$ cat src/rtl/csd_const_mult_if.sv
// Stream and coefficient-write bundle for csd_const_mult.
// master drives operands, downstream ready and bank writes; slave is the multiplier.
interface csd_const_mult_if #(
  parameter int unsigned W = 16,
  parameter int unsigned K = 8
);
  localparam int unsigned KW = $clog2(K);
  localparam int unsigned SW = $clog2(W + 1);

  logic [W-1:0]  a;
  logic          in_valid;
  logic          in_ready;
  logic [W-1:0]  result;
  logic          out_valid;
  logic          out_ready;
  logic          out_ovf;
  logic          cfg_we;
  logic [KW-1:0] cfg_idx;
  logic          cfg_en;
  logic          cfg_neg;
  logic [SW-1:0] cfg_shift;

  modport master (
    output a, in_valid, out_ready, cfg_we, cfg_idx, cfg_en, cfg_neg, cfg_shift,
    input  in_ready, result, out_valid, out_ovf
  );

  modport slave (
    input  a, in_valid, out_ready, cfg_we, cfg_idx, cfg_en, cfg_neg, cfg_shift,
    output in_ready, result, out_valid, out_ovf
  );
endinterface

$ cat src/rtl/csd_const_mult.sv
// Pipelined shift-and-add constant multiplier: y = a * sum(+/- 2^-s_i) over a writable K-term bank,
// with registered term stage, registered adder tree, registered saturate/wrap stage.
module csd_const_mult #(
  parameter int unsigned W      = 16,
  parameter int unsigned K      = 8,
  parameter bit          SIGNED = 1'b0,
  parameter bit          SAT    = 1'b1
) (
  input  logic           clk,
  input  logic           rst,
  csd_const_mult_if.slave bus
);

  localparam int unsigned KW = $clog2(K);
  localparam int unsigned SW = $clog2(W + 1);
  localparam int unsigned IW = W + KW + 1;
  localparam int unsigned NN = 2 * K - 1;

  localparam logic signed [IW-1:0] HI = SIGNED ? IW'({(W-1){1'b1}}) : IW'({W{1'b1}});
  localparam logic signed [IW-1:0] LO = SIGNED ? -HI - IW'(1) : IW'(0);

  function automatic logic [SW-1:0] clamp_shift(input int unsigned s);
    return (s > W) ? SW'(W) : SW'(s);
  endfunction

  function automatic int unsigned def_shift(input int unsigned i);
    case (i)
      0:       return 1;
      1:       return 3;
      2:       return 4;
      3:       return 6;
      4:       return 8;
      default: return 0;
    endcase
  endfunction

  logic [K-1:0]            c_en;
  logic [K-1:0]            c_neg;
  logic [SW-1:0]           c_sh [K];
  logic signed [IW-1:0]    node [NN];
  logic [KW:0]             vld;
  logic signed [IW-1:0]    a_ext_c;
  logic signed [IW-1:0]    term_c [K];
  logic                    over_c;
  logic                    under_c;
  logic                    ovf_c;
  logic [W-1:0]            res_c;
  logic                    stall_c;

  assign stall_c      = bus.out_valid & ~bus.out_ready;
  assign bus.in_ready = ~stall_c;

  // Stage-0 terms: operand widened to the tree width, then arithmetic shift (zero-fill when unsigned).
  always_comb begin
    a_ext_c = $signed({{(IW-W){SIGNED & bus.a[W-1]}}, bus.a});
    for (int i = 0; i < K; i++) begin
      term_c[i] = '0;
      if (c_en[i]) begin
        term_c[i] = c_neg[i] ? -(a_ext_c >>> c_sh[i]) : (a_ext_c >>> c_sh[i]);
      end
    end
  end

  // Range check of the tree root against the output format.
  always_comb begin
    over_c  = node[0] > HI;
    under_c = node[0] < LO;
    res_c   = node[0][W-1:0];
    if (SAT) begin
      if (over_c) begin
        res_c = HI[W-1:0];
      end else if (under_c) begin
        res_c = LO[W-1:0];
      end
    end
    ovf_c = over_c | under_c;
  end

  // Heap-ordered tree: leaves K-1..2K-2 hold terms, node n sums children 2n+1 and 2n+2.
  always_ff @(posedge clk) begin
    if (!rst) begin
      for (int i = 0; i < K; i++) begin
        c_en[i]  <= (i < 5);
        c_neg[i] <= 1'b0;
        c_sh[i]  <= clamp_shift(def_shift(i));
      end
      for (int n = 0; n < NN; n++) begin
        node[n] <= '0;
      end
      vld           <= '0;
      bus.out_valid <= 1'b0;
      bus.result    <= '0;
      bus.out_ovf   <= 1'b0;
    end else begin
      if (bus.cfg_we) begin
        c_en[bus.cfg_idx]  <= bus.cfg_en;
        c_neg[bus.cfg_idx] <= bus.cfg_neg;
        c_sh[bus.cfg_idx]  <= clamp_shift(32'(bus.cfg_shift));
      end
      if (!stall_c) begin
        for (int i = 0; i < K; i++) begin
          node[K-1+i] <= term_c[i];
        end
        for (int n = 0; n < K - 1; n++) begin
          node[n] <= node[2*n+1] + node[2*n+2];
        end
        vld[0] <= bus.in_valid;
        for (int d = 1; d <= KW; d++) begin
          vld[d] <= vld[d-1];
        end
        bus.out_valid <= vld[KW];
        bus.result    <= res_c;
        bus.out_ovf   <= ovf_c;
      end
    end
  end

endmodule

$ cat src/flat_wrapper.sv
// flat-port wrapper written by rule: the top's interface ports become plain ports
module csd_const_mult_flat 
#(
  parameter int unsigned W      = 16,
  parameter int unsigned K      = 8,
  parameter bit          SIGNED = 1'b0,
  parameter bit          SAT    = 1'b1
)
  (clk, rst, bus_a, bus_in_valid, bus_out_ready, bus_cfg_we, bus_cfg_idx, bus_cfg_en, bus_cfg_neg, bus_cfg_shift, bus_in_ready, bus_result, bus_out_valid, bus_out_ovf);
  csd_const_mult_if #(.W(W), .K(K)) bus_i ();
  input  logic clk;
  input  logic rst;
  input wire logic [$bits(bus_i.a)-1:0] bus_a;
  input wire logic [$bits(bus_i.in_valid)-1:0] bus_in_valid;
  input wire logic [$bits(bus_i.out_ready)-1:0] bus_out_ready;
  input wire logic [$bits(bus_i.cfg_we)-1:0] bus_cfg_we;
  input wire logic [$bits(bus_i.cfg_idx)-1:0] bus_cfg_idx;
  input wire logic [$bits(bus_i.cfg_en)-1:0] bus_cfg_en;
  input wire logic [$bits(bus_i.cfg_neg)-1:0] bus_cfg_neg;
  input wire logic [$bits(bus_i.cfg_shift)-1:0] bus_cfg_shift;
  output wire logic [$bits(bus_i.in_ready)-1:0] bus_in_ready;
  output wire logic [$bits(bus_i.result)-1:0] bus_result;
  output wire logic [$bits(bus_i.out_valid)-1:0] bus_out_valid;
  output wire logic [$bits(bus_i.out_ovf)-1:0] bus_out_ovf;
  assign bus_i.a = bus_a;
  assign bus_i.in_valid = bus_in_valid;
  assign bus_i.out_ready = bus_out_ready;
  assign bus_i.cfg_we = bus_cfg_we;
  assign bus_i.cfg_idx = bus_cfg_idx;
  assign bus_i.cfg_en = bus_cfg_en;
  assign bus_i.cfg_neg = bus_cfg_neg;
  assign bus_i.cfg_shift = bus_cfg_shift;
  assign bus_in_ready = bus_i.in_ready;
  assign bus_result = bus_i.result;
  assign bus_out_valid = bus_i.out_valid;
  assign bus_out_ovf = bus_i.out_ovf;
  csd_const_mult #(.W(W), .K(K), .SIGNED(SIGNED), .SAT(SAT)) u_core (.clk(clk), .rst(rst), .bus(bus_i));
endmodule
$ cat config.mk
export PLATFORM = ihp-sg13g2
export DESIGN_NAME = csd_const_mult_flat
export DESIGN_NICKNAME = d
export VERILOG_FILES = /design/src/rtl/csd_const_mult_if.sv /design/src/rtl/csd_const_mult.sv /design/src/flat_wrapper.sv
export SDC_FILE = /design/constraint.sdc
export NUM_CORES = 1
export LEC_CHECK = 0
export BUFFER_PORTS_ARGS = -buffer_cell sg13g2_buf_2
export CAP_MARGIN = 10
export CORE_MARGIN = 20
export CORE_UTILIZATION = 44
export DETAILED_ROUTE_END_ITERATION = 7
export PLACE_DENSITY_LB_ADDON = 0.05
export SETUP_SLACK_MARGIN = 0.3
export SLEW_MARGIN = 20
export SYNTH_ARGS = -nofsm -noshare
export SYNTH_HDL_FRONTEND = slang
export SYNTH_SLANG_ARGS = --single-unit
$ cat constraint.sdc
create_clock -name clk -period 5.2 [get_ports clk]
set_input_delay 0.26 -clock clk [delete_from_list [all_inputs] [get_ports clk]]
set_output_delay 0.26 -clock clk [all_outputs]
set_load 0.02 [all_outputs]
# --- After elaboration in Yosys (flattened, before gate mapping) ---
# Memory sizes are Yosys's and may differ from the RTL's.
# Index checks and enable logic that the tools add are counted.
totals:
  reg_bits: 38
  mem_bits_rw: 340
  input_bits: 31
  output_inout_bits: 19
  word_cells: 105
  n_memories: 2
op_classes:
  addsub: 15
  magnitude_cmp: 5
  shift: 8
  mux: 48
  n_bitwise: 19
  n_reduce_logical: 2
mem_list:
  columns: ["memory", "words", "width", "rd", "rd_clocked_by_memory_dff", "wr", "line", "rtl"]
  rows:
  - ["u_core.node", 15, 20, 15, 0, 15, "csd_const_mult.sv:40", "logic signed [IW-1:0] node [NN];"]
  - ["u_core.c_sh", 8, 5, 8, 0, 8, "csd_const_mult.sv:39", "logic [SW-1:0] c_sh [K];"]
ops:
  columns: ["op", "n"]
  rows:
  - ["20-bit two-way mux", 31]
  - ["20-bit negation", 8]
  - ["17-bit by 5-bit >>> shifter with 20-bit output", 8]
  - ["20-bit adder", 7]
  - ["16-bit two-way mux", 2]
  - ["20-bit by 17-bit greater-than comparator with 1-bit output, second input constant", 1]
  - ["20-bit by 1-bit < comparator with 1-bit output, second input constant", 1]
  - ["8-bit bitwise mux", 2]
  - ["1-bit OR", 16]
  - ["5-bit two-way mux", 2]
  - ["1-bit two-way mux", 9]
  - ["5-bit greater-than comparator, second input constant", 1]
  - ["5-bit OR reduction", 1]
  - ["3-bit by 4-bit < comparator with 1-bit output, second input constant", 1]
  - ["1-bit demux with 3-bit select", 1]
  - ["3-bit by 1-bit greater-or-equal comparator with 1-bit output, second input constant", 1]
  - ["3-bit two-way mux", 1]
  - ["1-bit inverter", 2]
  - ["1-bit bitwise AND", 1]
  - ["1-bit logical AND", 1]

# --- Logic depth before layout (Yosys ltp) ---
# Gate-level depths: netlist (run 1).
depth:
  depth_word: 6
  ltp_mapped: 18
  depth_no_buf: 13

# --- Least setup slack after synthesis (run 1) ---
# Ideal clock, no wire load.
synth_path:
  path_kind: "input to register"
  start: "in bus_a[12]"
  end: "mem u_core.node[1][94] in the netlist's numbering"
  setup_ps: 126
  t_arrival_ps: 1991
  t_required_ps: 5074
  slack_ps: 3082
  cell_stages: 15
  path_buffers: 3
  path_cell_list: "buf_4 buf_8 buf_8 mux2_1 mux2_1 mux2_1 mux2_1 nor4_2 a21oi_2 nor4_2 nand4_1 nor2b_2 a21oi_1 a221oi_1 o21ai_1"
synth_lines:
  columns: ["element", "line", "rtl"]
  rows:
  - ["start, declared", "flat_wrapper.sv:13", "input wire logic [$bits(bus_i.a)-1:0] bus_a;"]
  - ["end, declared", "csd_const_mult.sv:40", null]

==> results.cfg, run 1 <==
[critical_path]
critPathCaptureType = register
worstSetupPathDepth = 14
cp_max_fo = 8
r2r_slack_ps = 2440
cp.arrival_ps = 2920
required_ps = 5360
r2r_end = u_core.node[1][33]
worst_r2r_startpoint = u_core.c_sh[2][1]
cp_top_family = simple AND/OR/NAND/NOR gates
cpMostUsedCell = o21ai_1
slowest_stage = mux4_1
critPathLaunchType = register
path_class = reg2reg
critPathMaxStageDelay_ps = 280
rr_worst_depth = 14
cp_num_buf_inv = 2
path_cells = buf_1, buf_1, nand3b_1, o21ai_1, mux4_1, nor4_2, a21oi_1, nor4_2, nand4_1, nor2b_1, a21o_1, o21ai_1, a22oi_1, o21ai_1

[sta]
period_needed_ps = 2760
fin_crit_sh = 0.531
holdWs_ps = 171
tightest_slew_ps = 560
final_max_slew_viol_count = 0
finalSetupTns_ps = 0
final-setup-viol-count = 0
drv_fanout = 0
fin_skew_ps = 7.95
fmax_mhz = 362
rsz0062_at_grt = no
slew_headroom = 0.777
hold_violations = 0

[finish]
diodes = 0
nets = 3848
final_cell_area_mm2 = 0.0541
layout-drive-gt1-share = 0.0367
num-fill-cells = 6897
register_area_mm2 = 0.0173
fin_cells = 3819
multi_input_area_mm2 = 0.0287
synthToLayoutAreaGrowth_pct = 5.93

[floorplanning]
die_height_um = 381
die_w_um = 381
start_util = 0.446
die_area_mm2 = 0.145
tapCellCount = 0
io_pins = 50
core_area_mm2 = 0.114
row_count = 89

[clock_network]
cts_setup_buffers = 0
cts_buffers = 54
cts_root_buf = buf_16
cts_resized = 0
ctsHoldBuffers = 0
cts_tree = built
htreeDepth = 3
path_clk_slew_ps = 30
clkLatencyLatePin_ps = 290
clockBufferDepth = 3
cts_sinks = 354

[synthesis]
netlist_area_mm2 = 0.0511
syn_area_per_cell_um2 = 14.1
synth_cell_types = 39
synth_flop_cell = dfrbpq_1
synth_area_leader_cell = dfrbpq_1
syn_inst = 3633
synth_common_cells = nand2_1 (480), buf_1 (371), dfrbpq_1 (354)
ys_ff_latch = 354
synth_top_area_share = 0.340
synth-xor-area-share = 0.0958
synth_comb_area_leader = simple AND/OR/NAND/NOR gates
yosys_warnings = 2
ys_seq_area_frac = 0.340
synthTopCellsByArea = dfrbpq_1 (34%), mux2_1 (10%), xnor2_1 (6.9%)
synth.most_common_cell = nand2_1
synth-simple-area-share = 0.203
synth_compound_area_frac = 0.142
synthMuxAreaShare = 0.121

[routing]
ant_nets = 0
firstDrtPassIters = 5
drtIter0Drc = 1104
wl_per_cell_um = 26.7
via_per_inst = 6.06
dr_total_vias = 23100
drc = 0
finalWirelength_mm = 102

[worst_hold_path]
min_from = bus_in_valid
holdPathStages = 3
hold_end = u_core.vld[0]
hp-class = in2reg

[run_status]
outcome = finished, final reports clean

[placement]
dp_hpwl_mm = 83.2
placed_area_mm2 = 0.0515
port_buffers = 49
dp.cells = 3761
gp_congestion = 0.502

[power]
power_density_mw_per_mm2 = 133
p_total_uw = 7190
p_leak_uw = 4.00
ir_drop_mv = 13.9

[flow_run]
max_cap_violations = 0

[global_routing]
antenna_found_initial = 0
grt_pass1_wl_mm = 158
overflow = 0
grt_max_degree = 9
track_usage = 0.0910
grt_pass1_vias = 23500
==> worst register-to-register path: cells and delay by family (launching register included) <==
kind,cells,stage delay [ps]
flip-flops,1,270
buffers and inverters,2,460
AND/OR/NAND/NOR,5,860
AO/OA/AOI/OAI,6,770
multiplexers,1,280
==> flip-flops by register name, indices dropped and copies added (netlist names) <==
name	count
u_core.c_neg	8
u_core.vld	4
u_core.c_en	8
u_core.bus.result	16
u_core.bus.out_valid	1
u_core.c_sh	40
u_core.node	276
u_core.bus.out_ovf	1
==> through the flow <==
stage / worst slack, ps / util
floorplan: 3080 / -
global placement: 2400 / 0.449
detailed placement: 2350 / 0.449
CTS: 2490 / 0.472
global route: 2120 / 0.472
finish: 2440 / 0.472
==> cell families (layout without fill, tap and decap cells) <==
group,Yosys count,count (layout)
mux,311,311
compound gates,733,733
buf+inv,635,468
simple gates,1262,1262
flops,354,354
other cells,1,354
xor+xnor,337,337
==> worst max-delay path by stage <==
stage,end,from
floorplan,u_core.node[1][94],bus_a[12]
global placement,u_core.node[1][113],bus_a[14]
detailed placement,u_core.node[1][133],bus_a[14]
CTS,u_core.node[1][33],u_core.c_sh[2][1]
global route,u_core.node[1][35],u_core.c_sh[2][1]
finish,u_core.node[1][33],u_core.c_sh[2][1]
==> per-layer routing <==
metal   routed length (µm)  part of all wire  GRT usage  vias up
Metal3               48500              0.48      0.158      311
Metal5                  54           0.00053          0        -
Metal4                1930             0.019   0.000988        6
Metal2               51400              0.50      0.209    10500
Metal1                   -                 -          -    12300
==> cells in the final DEF, fill, tap and decap left out, drive strengths merged, types with 3 or more instances in the layout <==
cell | synthesis | layout
dfrbpq | 354 | 354
tiehi | 1 | 354
xor2 | 95 | 95
mux4 | 28 | 28
nor2b | 34 | 34
nand3b | 3 | 3
xnor2 | 242 | 242
a21oi | 209 | 209
nor2 | 329 | 329
and2 | 46 | 46
a22oi | 91 | 91
nand4 | 20 | 20
nand2b | 68 | 68
nor3 | 116 | 116
nand3 | 62 | 62
and3 | 16 | 16
nor4 | 30 | 30
a21o | 73 | 73
o21ai | 331 | 331
mux2 | 283 | 283
and4 | 3 | 3
inv | 147 | 147
a221oi | 29 | 29
nand2 | 482 | 482
buf | 488 | 321
or3 | 6 | 6
or2 | 46 | 46
==> final cells by class <==
class,instances,share of cell area
multi-input combinational,2643,0.531
sequential,354,0.321
clock buffer,58,0.0486
tie,354,0.0475
timing repair buffer,263,0.0369
inverter,147,0.0149
==> power by group <==
| part | internal (µW) | switching (µW) |
|---|---|---|
| Sequential | 3850 | 106 |
| Combinational | 313 | 435 |
| Clock | 1620 | 866 |
Power figures use the tool's default switching activity.
==> inputs of run 2 (changes only) <==
--- a/config.mk
+++ b/config.mk
@@ -5,6 +5,7 @@
 export SDC_FILE = /design/constraint.sdc
 export NUM_CORES = 1
 export LEC_CHECK = 0
+export ABC_AREA = 1
 export BUFFER_PORTS_ARGS = -buffer_cell sg13g2_buf_2
 export CAP_MARGIN = 10
 export CORE_MARGIN = 20
==> constraint.sdc (replaced) <==
create_clock -name clk -period 2.2 [get_ports clk]
set_input_delay 0.11 -clock clk [delete_from_list [all_inputs] [get_ports clk]]
set_output_delay 0.11 -clock clk [all_outputs]
set_load 0.02 [all_outputs]
==> results.cfg, run 2 <==
[clock_network]
cts_root_buf = buf_16
htreeDepth = 3
clkLatencyLatePin_ps = 290
cts_sinks = 354
clockBufferDepth = 3
cts_buffers = 54
path_clk_slew_ps = 30
cts_tree = built

[synthesis]
synth_common_cells = nand2_1 (1035), o21ai_1 (554), dfrbpq_1 (354)
syn_area_per_cell_um2 = 12.5
ys_seq_area_frac = 0.370
synth.most_common_cell = nand2_1
synthTopCellsByArea = dfrbpq_1 (37%), nand2_1 (16%), o21ai_1 (11%)
syn_inst = 3740
synth_flop_cell = dfrbpq_1
netlist_area_mm2 = 0.0468
synth_top_area_share = 0.370
yosys_warnings = 2
synth_area_leader_cell = dfrbpq_1
synth_cell_types = 37
ys_ff_latch = 354

[worst_hold_path]
holdPathStages = 3
hold_end = u_core.c_neg[6]
min_from = bus_cfg_neg
hp-class = in2reg

[routing]
firstDrtPassIters = 4
wl_per_cell_um = 22.8
wl_metal2_mm = 57.7
dr_total_vias = 27900
dr_wl_metal3_mm = 53.3
drc = 0
ant_nets = 0
via_per_inst = 5.40
metal4_length_mm = 6.87
drtIter0Drc = 1459
finalWirelength_mm = 118

[floorplanning]
core_area_mm2 = 0.105
die_height_um = 366
row_count = 85
start_util = 0.447
die_area_mm2 = 0.134
die_w_um = 366
io_pins = 50
tapCellCount = 0

[placement]
dp_hpwl_mm = 82.4
placed_area_mm2 = 0.0507
gp_congestion = 0.489
pre_cts_slack_ps = 13.4
port_buffers = 49

[sta]
final_max_slew_viol_count = 0
fin_skew_ps = 12.4
holdWs_ps = 105
hold_violations = 0
fin_crit_sh = 1.16
fmax_mhz = 392
final-setup-viol-count = 43
drv_fanout = 0
period_needed_ps = 2550
tightest_slew_ps = 471
slew_headroom = 0.812
rsz0062_at_grt = yes
worst_slack_ps = -352

[finish]
num-fill-cells = 6078
layout-drive-gt1-share = 0.148
final_cell_mix = buf_1 (953), nand2_1 (838), o21ai_1 (554)
final_common_cell = buf_1
diodes = 0
regMostFlops = u_core.node
largest_reg_flops = 276
reg.largest.list = u_core.node: 276 flops, u_core.c_sh: 40 flops, u_core.bus.result: 16 flops
final_cell_area_mm2 = 0.0609
synthToLayoutAreaGrowth_pct = 30.1
nets = 5209
final_util = 0.582

[critical_path]
r2r_slack_ps = -350
rr_worst_depth = 28
r2r_end = u_core.node[0][102]
critPathLaunchType = register
cp.arrival_ps = 2710
slowest_stage = dfrbpq_1
cpMostUsedCell = buf_1
critPathMaxStageDelay_ps = 190
worst_r2r_startpoint = u_core.node[1][81]
path_class = reg2reg
crit_path_start = u_core.node[1][81]
critPathCaptureType = register
cp_max_fo = 2
required_ps = 2360

[global_routing]
antenna_found_initial = 0
grt_max_degree = 9
overflow = 0
grt_pass1_wl_mm = 172
track_usage = 0.109
grt_pass1_vias = 27000

[run_status]
outcome = finished with violations
violations = setup timing

[power]
p_total_uw = 17200
ir_drop_mv = 10.2
p_leak_uw = 3.03
power_density_mw_per_mm2 = 283

[flow_run]
max_cap_violations = 0
-- run 2: worst max-delay path by stage --
stage | depth (start not counted) | endpoint | slack, ps
after floorplan | 20 | u_core.node[1][95] | 150
after global placement | 19 | u_core.node[1][74] | 2
after detailed placement | 19 | u_core.node[1][74] | 10
after CTS | 20 | u_core.node[1][74] | 50
after global routing | 28 | u_core.node[0][122] | -450
final | 28 | u_core.node[0][102] | -350
-- run 2: area by class of cell --
class / instances / area [µm²] / area share
multi-input combinational: 2777 / 25600 / 0.420
tie: 354 / 2570 / 0.0422
inverter: 377 / 2170 / 0.0356
clock buffer: 58 / 2630 / 0.0432
sequential: 354 / 17400 / 0.285
timing repair buffer: 1260 / 10600 / 0.174
-- run 2: through the flow --
step,setup TNS [ps],std cells
final,-4390,5180
after global routing,-17870,5180
after CTS,0,4916
after detailed placement,0,4345
after global placement,0,4345
after floorplan,0,4093
-- run 2: routing by layer --
layer / global-route usage / share of wire / up-vias
Metal4: 0.00716 / 0.058 / 14
Metal3: 0.186 / 0.45 / 856
Metal1: - / - / 14700
Metal2: 0.248 / 0.49 / 12300
Metal5: 0 / 0.00049 / -
-- run 2: critical path: cells and delay by family (launching register included) --
family	cells	cell delay, ps
buffers and inverters	23	1770
XOR/XNOR	1	160
AO/OA/AOI/OAI	2	170
AND/OR/NAND/NOR	2	110
flip-flops	1	190
-- run 2: timing repair --
| item | in CTS | in global routing |
|---|---|---|
| pin swaps | 52 | 165 |
| gates resized for setup | 113 | 400 |
| hold buffers | 3 | 0 |
| setup buffers | 510 | 264 |
| hold endpoints to repair | 3 | 0 |
| endpoints found under the setup margin | 107 | 181 |
-- run 2: kinds of logic (layout without fill, tap and decap cells) --
logic type                count (synthesis)  after routing  synth area share
xor gates and xnor gates                201            201            0.0623
and+or+nand+nor                        1737           1737             0.292
AOI/OAI and AO/OA                       830            830             0.167
other                                     1            354          0.000155
DFF                                     354            354             0.370
buffers and inverters                   608           1695             0.105
muxes                                     9              9           0.00349
-- run 2: where the power goes --
group | switching (µW) | internal (µW)
sequential | 145 | 9060
clock | 2070 | 3830
combinational | 1260 | 851
total | 3470 | 13700
==> inputs of run 3 (changes only) <==
--- a/config.mk
+++ b/config.mk
@@ -12,6 +12,7 @@
 export CORE_UTILIZATION = 44
 export DETAILED_ROUTE_END_ITERATION = 7
 export PLACE_DENSITY_LB_ADDON = 0.05
+export REMOVE_ABC_BUFFERS = 1
 export SETUP_SLACK_MARGIN = 0.3
 export SLEW_MARGIN = 20
 export SYNTH_ARGS = -nofsm -noshare
==> results.cfg, run 3 (synthesized netlist as in run 2, its figures left out) <==
[global_routing]
track_usage = 0.104
grt_max_degree = 9
grt_pass1_vias = 25900
overflow = 0
grt_pass1_wl_mm = 165
antenna_found_initial = 0

[finish]
final_common_cell = nand2_1
final_cell_area_mm2 = 0.0590
regMostFlops = u_core.node
largest_reg_flops = 276
reg.largest.list = u_core.node: 276 flops, u_core.c_sh: 40 flops, u_core.bus.result: 16 flops
final_util = 0.563
nets = 4971
synthToLayoutAreaGrowth_pct = 25.9
final_cell_mix = nand2_1 (867), buf_1 (783), o21ai_1 (554)
diodes = 0
layout-drive-gt1-share = 0.136

[flow_run]
max_cap_violations = 0

[sta]
fmax_mhz = 416
fin_crit_sh = 1.09
fin_skew_ps = 10.6
final_max_slew_viol_count = 0
final-setup-viol-count = 43
worst_slack_ps = -203
period_needed_ps = 2400
holdWs_ps = 115
rsz0062_at_grt = yes
hold_violations = 0
slew_headroom = 0.815
tightest_slew_ps = 464
drv_fanout = 0

[clock_network]
cts_sinks = 354
clockBufferDepth = 3
cts_root_buf = buf_16
htreeDepth = 3
cts_tree = built
clkLatencyLatePin_ps = 290
cts_buffers = 54
path_clk_slew_ps = 30

[routing]
dr_total_vias = 26600
dr.max_layer_used = Metal5
dr_wl_metal3_mm = 51.7
wl_metal2_mm = 55.0
wl_per_cell_um = 22.5
metal4_length_mm = 4.48
ant_nets = 0
finalWirelength_mm = 111
drc = 0
via_per_inst = 5.38
drtIter0Drc = 1346
firstDrtPassIters = 4

[power]
power_frac_clock = 0.344
p_sw_frac = 0.199
p_int_uw = 13700
switchingPower_uw = 3420
ir_drop_mv = 21.3
p_total_uw = 17100
power_density_mw_per_mm2 = 290
combPwrFrac = 0.119
seq_power_share = 0.537
p_leak_uw = 3.13

[critical_path]
cpMostUsedCell = buf_1
rr_worst_depth = 29
r2r_end = u_core.node[0][62]
critPathLaunchType = register
cp_top_family = buffers and inverters
worstSetupPathDepth = 29
r2r_slack_ps = -200
required_ps = 2350
cp_num_buf_inv = 23
cp.arrival_ps = 2560
slowest_stage = dfrbpq_1
critPathMaxStageDelay_ps = 180
worst_r2r_startpoint = u_core.node[1][1]
critPathCaptureType = register
cp_max_fo = 2
path_class = reg2reg

[floorplanning]
die_height_um = 366
row_count = 85
die_area_mm2 = 0.134
io_pins = 50
core_area_mm2 = 0.105
tapCellCount = 0
start_util = 0.447
die_w_um = 366

[placement]
port_buffers = 49
gp_congestion = 0.504
placed_area_mm2 = 0.0505
dp_hpwl_mm = 81.9

[worst_hold_path]
min_from = bus_out_ready
hp-class = in2reg
hold_end = u_core.bus.out_valid
holdPathStages = 4

[run_status]
outcome = finished with violations
violations = setup timing
## run 3: timing repair
item                                    CTS  global route
pin swaps                                50           168
hold endpoints to repair                  3             0
resized for setup                        87           342
hold buffers                              3             0
endpoints found under the setup margin  112           175
setup buffers                           378           173
## run 3: layout make-up
type	instances	area [µm²]
Inverter	377	2150
Tie cell	354	2570
Clock buffer	58	2630
Timing Repair Buffer	1022	8750
Fill cell	6205	45700
Sequential cell	354	17400
Multi-Input combinational cell	2777	25500
## run 3: power by group through the flow
stage                     combinational [µW]  sequential, µW  clock, µW
after floorplan                         1050            9230          0
after global placement                  1650            9250          0
after detailed placement                1650            9260          0
after CTS                               1840            9190       5940
after global routing                    2270            9220       6190
final                                   2040            9190       5890
## run 3: per-layer routing
layer	vias up	global-route usage
Metal3	621	0.184
Metal2	11700	0.233
Metal5	-	0
Metal1	14300	-
Metal4	12	0.00360
## run 3: worst max path at each step
stage                                    start                   to  slack [ps]
after floorplan           u_core.bus.out_valid   u_core.bus.out_ovf       -4870
after detailed placement     u_core.c_sh[6][0]  u_core.node[1][114]         -60
after CTS                    u_core.c_sh[5][0]   u_core.node[1][93]          50
final                        u_core.node[1][1]   u_core.node[0][62]        -200
after global placement      u_core.node[1][62]  u_core.node[0][117]          30
after global routing       u_core.node[0][141]   u_core.node[0][61]        -320
## run 3: through the flow
step / worst slack, ps / std cells / TNS, ps
3_5_place_dp: -56.8 / 4330 / -210
4_1_cts: 49.4 / 4769 / 0
6_report: -203 / 4942 / -2240
2_1_floorplan: -4870 / 3862 / -959770
3_3_place_gp: 34.6 / 4328 / 0
5_1_grt: -317 / 4942 / -15220
## run 3: worst min-delay path: cells and delay by family
| family | cells | cell delay (ps) |
|---|---|---|
| compound gates | 1 | 70 |
| buf+inv | 2 | 130 |
| simple gates | 1 | 40 |
